### config.mk
export PLATFORM = ihp-sg13g2
export DESIGN_NAME = memory_stage
export DESIGN_NICKNAME = d
export VERILOG_FILES = /design/src/rtl/memory_stage.sv
export SDC_FILE = /design/constraint.sdc
export NUM_CORES = 1
export LEC_CHECK = 0
export BUFFER_PORTS_ARGS = -buffer_cell sg13g2_buf_2
export CAP_MARGIN = 20
export CORE_MARGIN = 20
export CORE_UTILIZATION = 45
export DETAILED_ROUTE_END_ITERATION = 6
export PLACE_DENSITY = 0.84
export SETUP_SLACK_MARGIN = 0.4
export SYNTH_ARGS = -nofsm -noshare
export SYNTH_HDL_FRONTEND = slang
export SYNTH_SLANG_ARGS = --single-unit
### constraint.sdc
create_clock -name iClk -period 9 [get_ports iClk]
set_input_delay 2.25 -clock iClk [delete_from_list [all_inputs] [get_ports iClk]]
set_output_delay 2.25 -clock iClk [all_outputs]
set_load 0.1 [all_outputs]
### src/rtl/memory_stage.sv
// rtl/memory_stage.sv - pipeline memory stage: data-cache access sequencing, flush, halt and writeback register
module memory_stage #(
    parameter int CNT_W = 16
) (
    input  logic             iClk,
    input  logic             iRst,
    input  logic [31:0]      iExuResult,
    input  logic [31:0]      iMemData,
    input  logic             iMemValid,
    input  logic             iMemWrite,
    input  logic             iMemToReg,
    input  logic             iCacheFlush,
    input  logic             iHalt,
    input  logic [4:0]       iWriteAddr,
    input  logic             iWriteEn,
    input  logic [31:0]      iDcRdata,
    input  logic             iDcReady,
    output logic [31:0]      oDcAddr,
    output logic [31:0]      oDcWdata,
    output logic             oDcRe,
    output logic             oDcWe,
    output logic             oDcFlush,
    output logic             oStall,
    output logic [31:0]      oWbData,
    output logic [4:0]       oWbAddr,
    output logic             oWbEn,
    output logic             oHalt,
    output logic [CNT_W-1:0] oAccessCnt
);

    typedef enum logic [1:0] {
        S_IDLE   = 2'd0,
        S_ACCESS = 2'd1,
        S_FLUSH  = 2'd2,
        S_HALTED = 2'd3
    } state_t;

    state_t r_state;
    state_t w_next;

    logic [31:0]      r_dc_addr;
    logic [31:0]      r_dc_wdata;
    logic             r_dc_re;
    logic             r_dc_we;
    logic             r_dc_flush;
    logic [31:0]      r_wb_data;
    logic [4:0]       r_wb_addr;
    logic             r_wb_en;
    logic             r_halt;
    logic [CNT_W-1:0] r_cnt;

    // Decoded events for the current cycle; flush beats a memory op, both beat halt.
    logic w_idle;
    logic w_launch;
    logic w_flush_go;
    logic w_halt_go;
    logic w_pass;
    logic w_acc_done;

    assign w_idle     = (r_state == S_IDLE);
    assign w_flush_go = w_idle & iCacheFlush;
    assign w_launch   = w_idle & ~iCacheFlush & iMemValid;
    assign w_halt_go  = w_idle & ~iCacheFlush & ~iMemValid & iHalt;
    assign w_pass     = w_idle & ~iCacheFlush & ~iMemValid & ~iHalt;
    assign w_acc_done = (r_state == S_ACCESS) & iDcReady;

    // State register; reset aborts any outstanding access or flush.
    always_ff @(posedge iClk or posedge iRst) begin
        if (iRst) begin
            r_state <= S_IDLE;
        end else begin
            r_state <= w_next;
        end
    end

    // Next-state logic; HALTED is left only through reset.
    always_comb begin
        w_next = r_state;
        unique case (r_state)
            S_IDLE: begin
                if (iCacheFlush) begin
                    w_next = S_FLUSH;
                end else if (iMemValid) begin
                    w_next = S_ACCESS;
                end else if (iHalt) begin
                    w_next = S_HALTED;
                end
            end
            S_ACCESS: if (iDcReady) w_next = S_IDLE;
            S_FLUSH:  if (iDcReady) w_next = S_IDLE;
            S_HALTED: w_next = S_HALTED;
            default:  w_next = S_IDLE;
        endcase
    end

    // Combinational stall toward the upstream stages.
    always_comb begin
        oStall = 1'b0;
        unique case (r_state)
            S_IDLE:   oStall = iMemValid | iCacheFlush;
            S_ACCESS: oStall = ~iDcReady;
            S_FLUSH:  oStall = ~iDcReady;
            S_HALTED: oStall = 1'b1;
            default:  oStall = 1'b0;
        endcase
    end

    // Cache request pulses, launch address/data, writeback register, halt flag and access counter.
    always_ff @(posedge iClk or posedge iRst) begin
        if (iRst) begin
            r_dc_addr  <= '0;
            r_dc_wdata <= '0;
            r_dc_re    <= 1'b0;
            r_dc_we    <= 1'b0;
            r_dc_flush <= 1'b0;
            r_wb_data  <= '0;
            r_wb_addr  <= '0;
            r_wb_en    <= 1'b0;
            r_halt     <= 1'b0;
            r_cnt      <= '0;
        end else begin
            // Pulses are only raised on the edge leaving IDLE, so they last exactly one cycle.
            r_dc_re    <= w_launch & ~iMemWrite;
            r_dc_we    <= w_launch & iMemWrite;
            r_dc_flush <= w_flush_go;
            if (w_launch) begin
                r_dc_addr  <= iExuResult;
                r_dc_wdata <= iMemData;
            end
            if (w_pass) begin
                r_wb_data <= iExuResult;
                r_wb_addr <= iWriteAddr;
                r_wb_en   <= iWriteEn;
            end else if (w_acc_done) begin
                r_wb_data <= iMemToReg ? iDcRdata : iExuResult;
                r_wb_addr <= iWriteAddr;
                r_wb_en   <= iWriteEn & ~iMemWrite;
            end else begin
                r_wb_en   <= 1'b0;
            end
            if (w_halt_go) begin
                r_halt <= 1'b1;
            end
            if (w_acc_done && (r_cnt != {CNT_W{1'b1}})) begin
                r_cnt <= r_cnt + 1'b1;
            end
        end
    end

    assign oDcAddr    = r_dc_addr;
    assign oDcWdata   = r_dc_wdata;
    assign oDcRe      = r_dc_re;
    assign oDcWe      = r_dc_we;
    assign oDcFlush   = r_dc_flush;
    assign oWbData    = r_wb_data;
    assign oWbAddr    = r_wb_addr;
    assign oWbEn      = r_wb_en;
    assign oHalt      = r_halt;
    assign oAccessCnt = r_cnt;

endmodule

# ---- Word-level counts from Yosys, hierarchy flattened
# Index checks and enable logic that the tools add are counted.
dict set report word_totals {
  ff_bits 124
  out_inout_bits 123
  wordCells 52
}
dict set report op_classes {
  n_addsub 1
  eq_ne 6
  n_mux 13
  n_bitwise 16
  n_reduce_logical 5
}
# operator n
set op_table {}
lappend op_table {{$mux W32} 3}
lappend op_table {{$add A16 B1 Y16 const B} 1}
lappend op_table {{$ne A16 B16 Y1 const B} 1}
lappend op_table {{$and A1 B1 Y1} 10}
lappend op_table {{$mux W5} 2}
lappend op_table {{$mux W2} 4}
lappend op_table {{$pmux W2 S3} 1}
lappend op_table {{$not A1 Y1} 5}
lappend op_table {{$eq A2 B2 Y1 const B} 2}
lappend op_table {{$ne A4 B4 Y1 const B} 1}
lappend op_table {{$pmux W1 S3} 1}
lappend op_table {{$eq A2 B1 Y1 const B} 1}
lappend op_table {{$logic_not A2 Y1} 1}
lappend op_table {{$mux W1} 2}
lappend op_table {{$ne A2 B1 Y1 const B} 1}
lappend op_table {{$reduce_and A2 Y1} 1}
lappend op_table {{$reduce_bool A2 Y1} 1}
lappend op_table {{$reduce_or A2 Y1} 1}
lappend op_table {{$logic_and A1 B1 Y1} 1}
lappend op_table {{$or A1 B1 Y1} 1}

# ---- Depth between registers and ports, before layout
# Gate-level depths: netlist of the first run.
dict set report logic_depth {
  ltp_word 5
  mapped_depth 8
  depth_no_buf 4
}

# ---- Worst setup path after synthesis of the first run
# OpenSTA, ideal clock, no wires.
dict set report synth_timing {
  kind {input port to output port}
  start {input port iDcReady}
  end {output port oStall}
  t_arrival_ns 3.040
  required_ns 6.750
  path_slack_ns 3.710
  stages 3
  path_buffers 0
  path_cell_list {nor2b_1 and2_1 nor2_1}
}
dict set report synth_via {
  elab_chain_cells 2
}
# item line_no
set synth_rtl {}
lappend synth_rtl {{start, declared} 17} ;# input logic iDcReady,
lappend synth_rtl {{$not A1 Y1} {101, 102}}
lappend synth_rtl {{$pmux W1 S3} 99} ;# unique case (r_state)
lappend synth_rtl {{end, declared} 23} ;# output logic oStall,
# Every way passes these cells.

# ---- Worst setup path in the final report of the first run
# Ends and elaborated chain as after synthesis.

==> run metrics, run 1 <==
status finished with violations; failing checks fanout limit; CP startpoint kind input port; Max Freq roughly 200 MHz; Required @ worst endpoint approximately 6.8 ns; DR vias approximately 4,600; worst vdd ir 4.13 mV; well-tap cell count 0; CTS Buf Count slightly below 50; IO buf count between 200 and 250; PostCTS Resize Cnt 0; Core ar. ~20,000 µm²; Max Transition Viols Final 0; period utilization a little under three fifths; Placer Congestion ~0.58; postcts setup bufs 0; Avg Cell Area, Syn about 20 µm²; Internal around 1.8 mW; Worst-Margin Slew roughly 0.3 ns; synthesized cell area approximately 9500 µm²; clock latency on the worst-skew pair 0.37 ns; Syn. warnings 1; routed length per instance approximately 32 µm; Mapped Nets between 500 and 600; dpl hpwl approximately 19,000 µm; post-synthesis cell type count 26; Nets just under 900; CTS tree built; # diodes 0; DRT Metal2 WL approximately 14,000 µm; Initial DRC Count 342; RSZ-0062 raised after global routing no; Metal4 wire len around 720 µm; final hold vios 0; largest net degree at the start of global routing 17; Comb power frac about 40%; Root Driver buf_8; antenna violations before repair 0; number of vias per cell a little under 6; row count 37; number of synthesized register bits roughly 120; clock group share of total power between 20% and 30%; commonest non-fill, non-tap cells in the layout buf_2, dfrbpq_1, o21ai_1; crit path DAT between 2 and 3 ns; Min-Delay Path Class flip-flop to flip-flop; max-fanout violation count 1; die area 34,300 µm²; Synth Instances 472; Seq/Total Area, Yosys between 60% and 70%; clock slew at reported path FFs 0.02 ns; fillers about 900; first-pass GRT wire length 36,700 µm; # setup viols final 0; Initial Util between 40% and 50%; clk sink count ~120; DR DRC count 0; Lkg Pwr 565 nW; final wirelength about 25,000 µm; Psw about 1.3 mW; post-route ant nets 0; Total GRT Usage 9.61%; total gr overflow 0; H-tree Lvls 5; Setup CP Type input port to primary output; Final Skew 0.0103 ns; CTS Buffer Depth 3; Reg power frac around 37%; CP Max Fanout 5; Top Layer Used Metal4; Die Wd between 150 and 200 µm; share of post-route cells with drive strength above 1 a little over a third; PwrDens 237 nW/µm²; wire length on Metal3 10,500 µm; final setup TNS 0 ns; headroom to the max-slew limit 87.7%; IO Pins roughly 230; switch share between 40 and 50%; Layout area overhead 39.8%; maxcap violations 0; Post-Route Utilization around two thirds; Tmin final roughly 5.1 ns; CP endpoint kind primary output; first drt pass iteration count 4; commonest non-fill, non-tap cell in the layout buf_2; number of global-route vias before repair 4,827; hold_buf cts 0; Die H approximately 190 µm
cell families after synthesis:
| family | after synthesis | synth area share [%] |
|---|---|---|
| muxes | 39 | 7.47 |
| buffers and inverters | 70 | 5.19 |
| DFF | 124 | 64.1 |
| xor gates and xnor gates | 5 | 0.766 |
| AOI/OAI and AO/OA | 114 | 11.6 |
| and+or+nand+nor | 120 | 10.9 |
stage by stage:
step / area, µm² / std cells / worst slack [ns] / hold WS [ns] / power [mW]
after floorplan: 9480 / 472 / 3.71 / 0.326 / 2.13
after global placement: 11700 / 732 / 3.92 / 0.271 / 2.38
after detailed placement: 11700 / 732 / 3.90 / 0.276 / 2.40
after CTS: 13300 / 785 / 3.89 / 0.275 / 3.15
after global routing: 13300 / 785 / 3.84 / 0.269 / 3.24
final: 13300 / 785 / 3.89 / 0.281 / 3.14
state kept, by name, indices dropped and copies added (netlist names):
name        flops
oDcFlush        1
oWbAddr         5
oWbData        32
oDcAddr        32
oDcWdata       32
oAccessCnt     16
oHalt           1
oWbEn           1
oDcWe           1
r_state         2
oDcRe           1
per-layer routing:
metal	vias up	track usage [%]
Metal1	2337	-
Metal2	2214	25.3
Metal3	97	14.1
Metal4	0	0.370
Metal5	-	0
critical path, cell delays in order:
cell,delay [ns]
buf_2,0.07
nor2b_1,0.12
and2_1,0.16
nor2_1,0.06
buf_2,0.19
Yosys cell counts:
library cell,instances,share of area [%]
a21o_1,1,0.13
a21oi_1,12,1.1
a22oi_1,33,3.8
and2_1,3,0.29
and3_1,1,0.13
buf_1,15,1.1
buf_2,8,0.77
buf_4,6,0.92
dfrbpq_1,124,64
inv_1,41,2.4
mux2_1,39,7.5
nand2_1,41,3.1
nand2b_1,34,3.3
nand3_1,7,0.67
nand3b_1,2,0.27
nand4_1,2,0.23
nor2_1,12,0.92
nor2b_1,5,0.48
nor3_1,6,0.57
nor4_1,4,0.46
nor4_2,1,0.23
o21ai_1,68,6.5
or3_1,1,0.13
or4_1,1,0.15
xnor2_1,3,0.46
xor2_1,2,0.31
power groups by stage:
| stage | Sequential [mW] | Combinational [mW] | Clock, mW |
|---|---|---|---|
| after floorplan | 1.92 | 0.209 | 0 |
| after global placement | 1.14 | 1.24 | 0 |
| after detailed placement | 1.15 | 1.25 | 0 |
| after CTS | 1.15 | 1.26 | 0.740 |
| after global routing | 1.17 | 1.30 | 0.771 |
| final | 1.15 | 1.26 | 0.737 |
cell type report:
cell class	instances	area (µm²)	share of cell area, %
clock buffers	49	1500	11.3
clock inverters	4	21.8	0.164
inverters	41	223	1.68
repair buffers	289	2520	19.0
flip-flops and latches	124	6070	45.8
multi-input cells	278	2910	22.0
final timing paths:
| kind | startpoint | endpoint | slack (ns) | cells after the start |
|---|---|---|---|---|
| max | iDcReady | oStall | 3.89 | 5 |
| min | r_state[1]$_DFFE_PP0P_ | oDcFlush$_DFF_PP0_ | 0.28 | 1 |
| max reg2reg | r_state[0]$_DFFE_PP0P_ | oWbData[16]$_DFFE_PP0P_ | 7.24 | 7 |
| min reg2reg | r_state[1]$_DFFE_PP0P_ | oDcFlush$_DFF_PP0_ | 0.28 | 1 |
| max in group asynchronous | iRst | oDcWdata[7]$_DFFE_PP0P_ | 5.84 | 6 |
| min in group asynchronous | iRst | oWbAddr[1]$_DFFE_PP0P_ | 2.20 | 2 |
(Power assumes the default switching activity.)
==> run 2, diff against run 1 <==
ABC_AREA = 1   (was default)
PLACE_DENSITY = 0.86   (was 0.84)
clock period = 4.2 ns   (was 9 ns; I/O delays follow)
==> run 2 against run 1 <==
  * The run still ends with fanout limit unresolved
  * Global-route usage grew 0.20 points
  * First-iteration DRC count down 29%
  * Register-to-register slack worse by 5.2 ns
  * Via count shrank 0.97%
  * Worst hold slack gained 0.011 ns
  * Critical endpoint unchanged
==> run metrics, run 2 <==
Layout area overhead 39.0%; Worst-Margin Slew 0.462 ns; H-tree Lvls 5; final setup TNS 0 ns; Seq/Total Area, Yosys between 60% and 70%; first drt pass iteration count 4; final wirelength ~26,000 µm; DRT Metal2 WL approximately 15,000 µm; Synth area leaders dfrbpq_1, mux2_1, nor2_1; Main synth FF type dfrbpq_1; CTS Buf Count 49; top-count cell post-synth dfrbpq_1; top-area cell type share of the netlist area around 62%; Required @ worst endpoint ~3.2 ns; total power about 3.4 mW; number of vias per cell 5.87; CTS tree built; well-tap cell count 0; post-route ant nets 0; clk sink count 124; period utilization 64.7%; post-synthesis cell type count 23; CTS Buffer Depth 3; Synth Instances 470; CP endpoint kind primary output; worst path cell trace buf_2, inv_1, nand2_1, nor2_1, o21ai_1, buf_2; Reg-to-Reg Start oAccessCnt[0]$_DFFE_PP0P_; worst vdd ir ~2.2 mV; Total GRT Usage a little under 10%; antenna violations before repair 0; IO Pins approximately 230; row count 38; Syn. warnings 1; clock slew at reported path FFs ~0.020 ns; Metal4 wire len ~500 µm; status finished with violations; Worst path max stage delay 0.20 ns; first-pass GRT wire length 38,500 µm; postcts setup bufs 0; Post-Route Utilization 64.4%; Core ar. between 20,000 and 25,000 µm²; Setup crit start iCacheFlush; worst reg-to-reg setup slack 2.04 ns; DR vias about 4,600; number of synthesized register bits ~120; top post-synthesis cells by count dfrbpq_1, nor2_1, mux2_1; final hold vios 0; RSZ-0062 raised after global routing no; synthesized cell area approximately 10000 µm²; dpl hpwl about 21,000 µm; hold_buf cts 0; Worst path most repeated cell buf_2; final std cells w/o fill 784; Yosys top cell by area dfrbpq_1; crit path DAT approximately 1.7 ns; PwrDens about 250 nW/µm²; worst reg2reg path endpoint oAccessCnt[3]$_DFFE_PP0P_; Setup CP Type input port to primary output; Crit-path slowest cell buf_2; share of post-route cells with drive strength above 1 approximately 37%; Crit path max-delay family buffers and inverters; headroom to the max-slew limit 81.6%; Max Freq 368 MHz; fillers 992; Area after DPL between 10,000 and 15,000 µm²; Buf/Inv on CP 3; commonest non-fill, non-tap cell in the layout buf_2; Cell Count Post-Placement around 730; Initial DRC Count roughly 240; DR DRC count 0; clock latency on the worst-skew pair around 0.36 ns; commonest non-fill, non-tap cells in the layout buf_2, dfrbpq_1, nor2_1; number of global-route vias before repair between 4,000 and 5,000; Avg Cell Area, Syn 20.8 µm²; IO buf count between 200 and 250; PostCTS Resize Cnt 0; CP Max Fanout 3; Die Wd roughly 190 µm; Tmin final 2.72 ns; largest net degree at the start of global routing 17; wire length on Metal3 10,800 µm; # setup viols final 0; Lkg Pwr 585 nW; Placer Congestion approximately 0.64; routed length per instance roughly 33 µm; total gr overflow 0; area of the multi-input gates approximately 3400 µm²; Nets slightly below 900; Max Transition Viols Final 0; design area roughly 14,000 µm²; # diodes 0; failing checks fanout limit; max-fanout violation count 1; Min-Delay Path Class flip-flop to flip-flop; die area 35,100 µm²; Root Driver buf_8; Die H approximately 190 µm; Mapped Nets 580; Final Skew slightly below 0.005 ns; sequential cell area 6070 µm²; maxcap violations 0; CP startpoint kind input port; Reg2Reg Depth 12; CP Depth 6; Initial Util ~46%; CP Capture Point oStall
-- run 2: layer usage --
layer | track usage [%] | vias up | part of all wire, %
Metal1 | - | 2340 | -
Metal2 | 25.6 | 2165 | 56
Metal3 | 14.6 | 98 | 42
Metal4 | 0.303 | 0 | 2.0
Metal5 | 0 | - | 0
-- run 2: cell type report --
| type | count | share of cell area (%) |
|---|---|---|
| Inverter | 16 | 0.641 |
| Clock buffer | 49 | 11.1 |
| Multi-Input combinational cell | 300 | 24.8 |
| Clock inverter | 4 | 0.160 |
| Timing Repair Buffer | 291 | 18.6 |
| Sequential cell | 124 | 44.7 |
-- run 2: logic make-up after synthesis --
group           after synthesis  synth area share [%]
buf+inv                      46                  3.38
flops                       124                  62.1
compound gates               40                  5.53
xor+xnor                      6                 0.891
simple gates                185                  15.3
mux                          69                  12.8
-- run 2: worst min-delay path by stage --
stage | from | to | slack [ns] | cells past startpoint
6_report | oHalt$_DFFE_PP0P_ | oHalt$_DFFE_PP0P_ | 0.29 | 1
3_5_place_dp | oHalt$_DFFE_PP0P_ | oHalt$_DFFE_PP0P_ | 0.29 | 1
2_1_floorplan | r_state[0]$_DFFE_PP0P_ | oDcFlush$_DFF_PP0_ | 0.26 | 1
5_1_grt | oHalt$_DFFE_PP0P_ | oHalt$_DFFE_PP0P_ | 0.31 | 1
4_1_cts | oHalt$_DFFE_PP0P_ | oHalt$_DFFE_PP0P_ | 0.29 | 1
3_3_place_gp | oHalt$_DFFE_PP0P_ | oHalt$_DFFE_PP0P_ | 0.27 | 1
-- run 2: where the power goes --
part           switching [mW]  internal [mW]
Clock                   0.446           1.13
Sequential            0.00876           1.62
Combinational           0.137         0.0567
Total                   0.591           2.80
-- run 2: metrics by stage --
stage          hold slack, ns  setup WS [ns]
5_1_grt                 0.307           1.43
6_report                0.292           1.48
3_3_place_gp            0.274           1.53
4_1_cts                 0.294           1.49
2_1_floorplan           0.262          0.820
3_5_place_dp            0.288           1.49
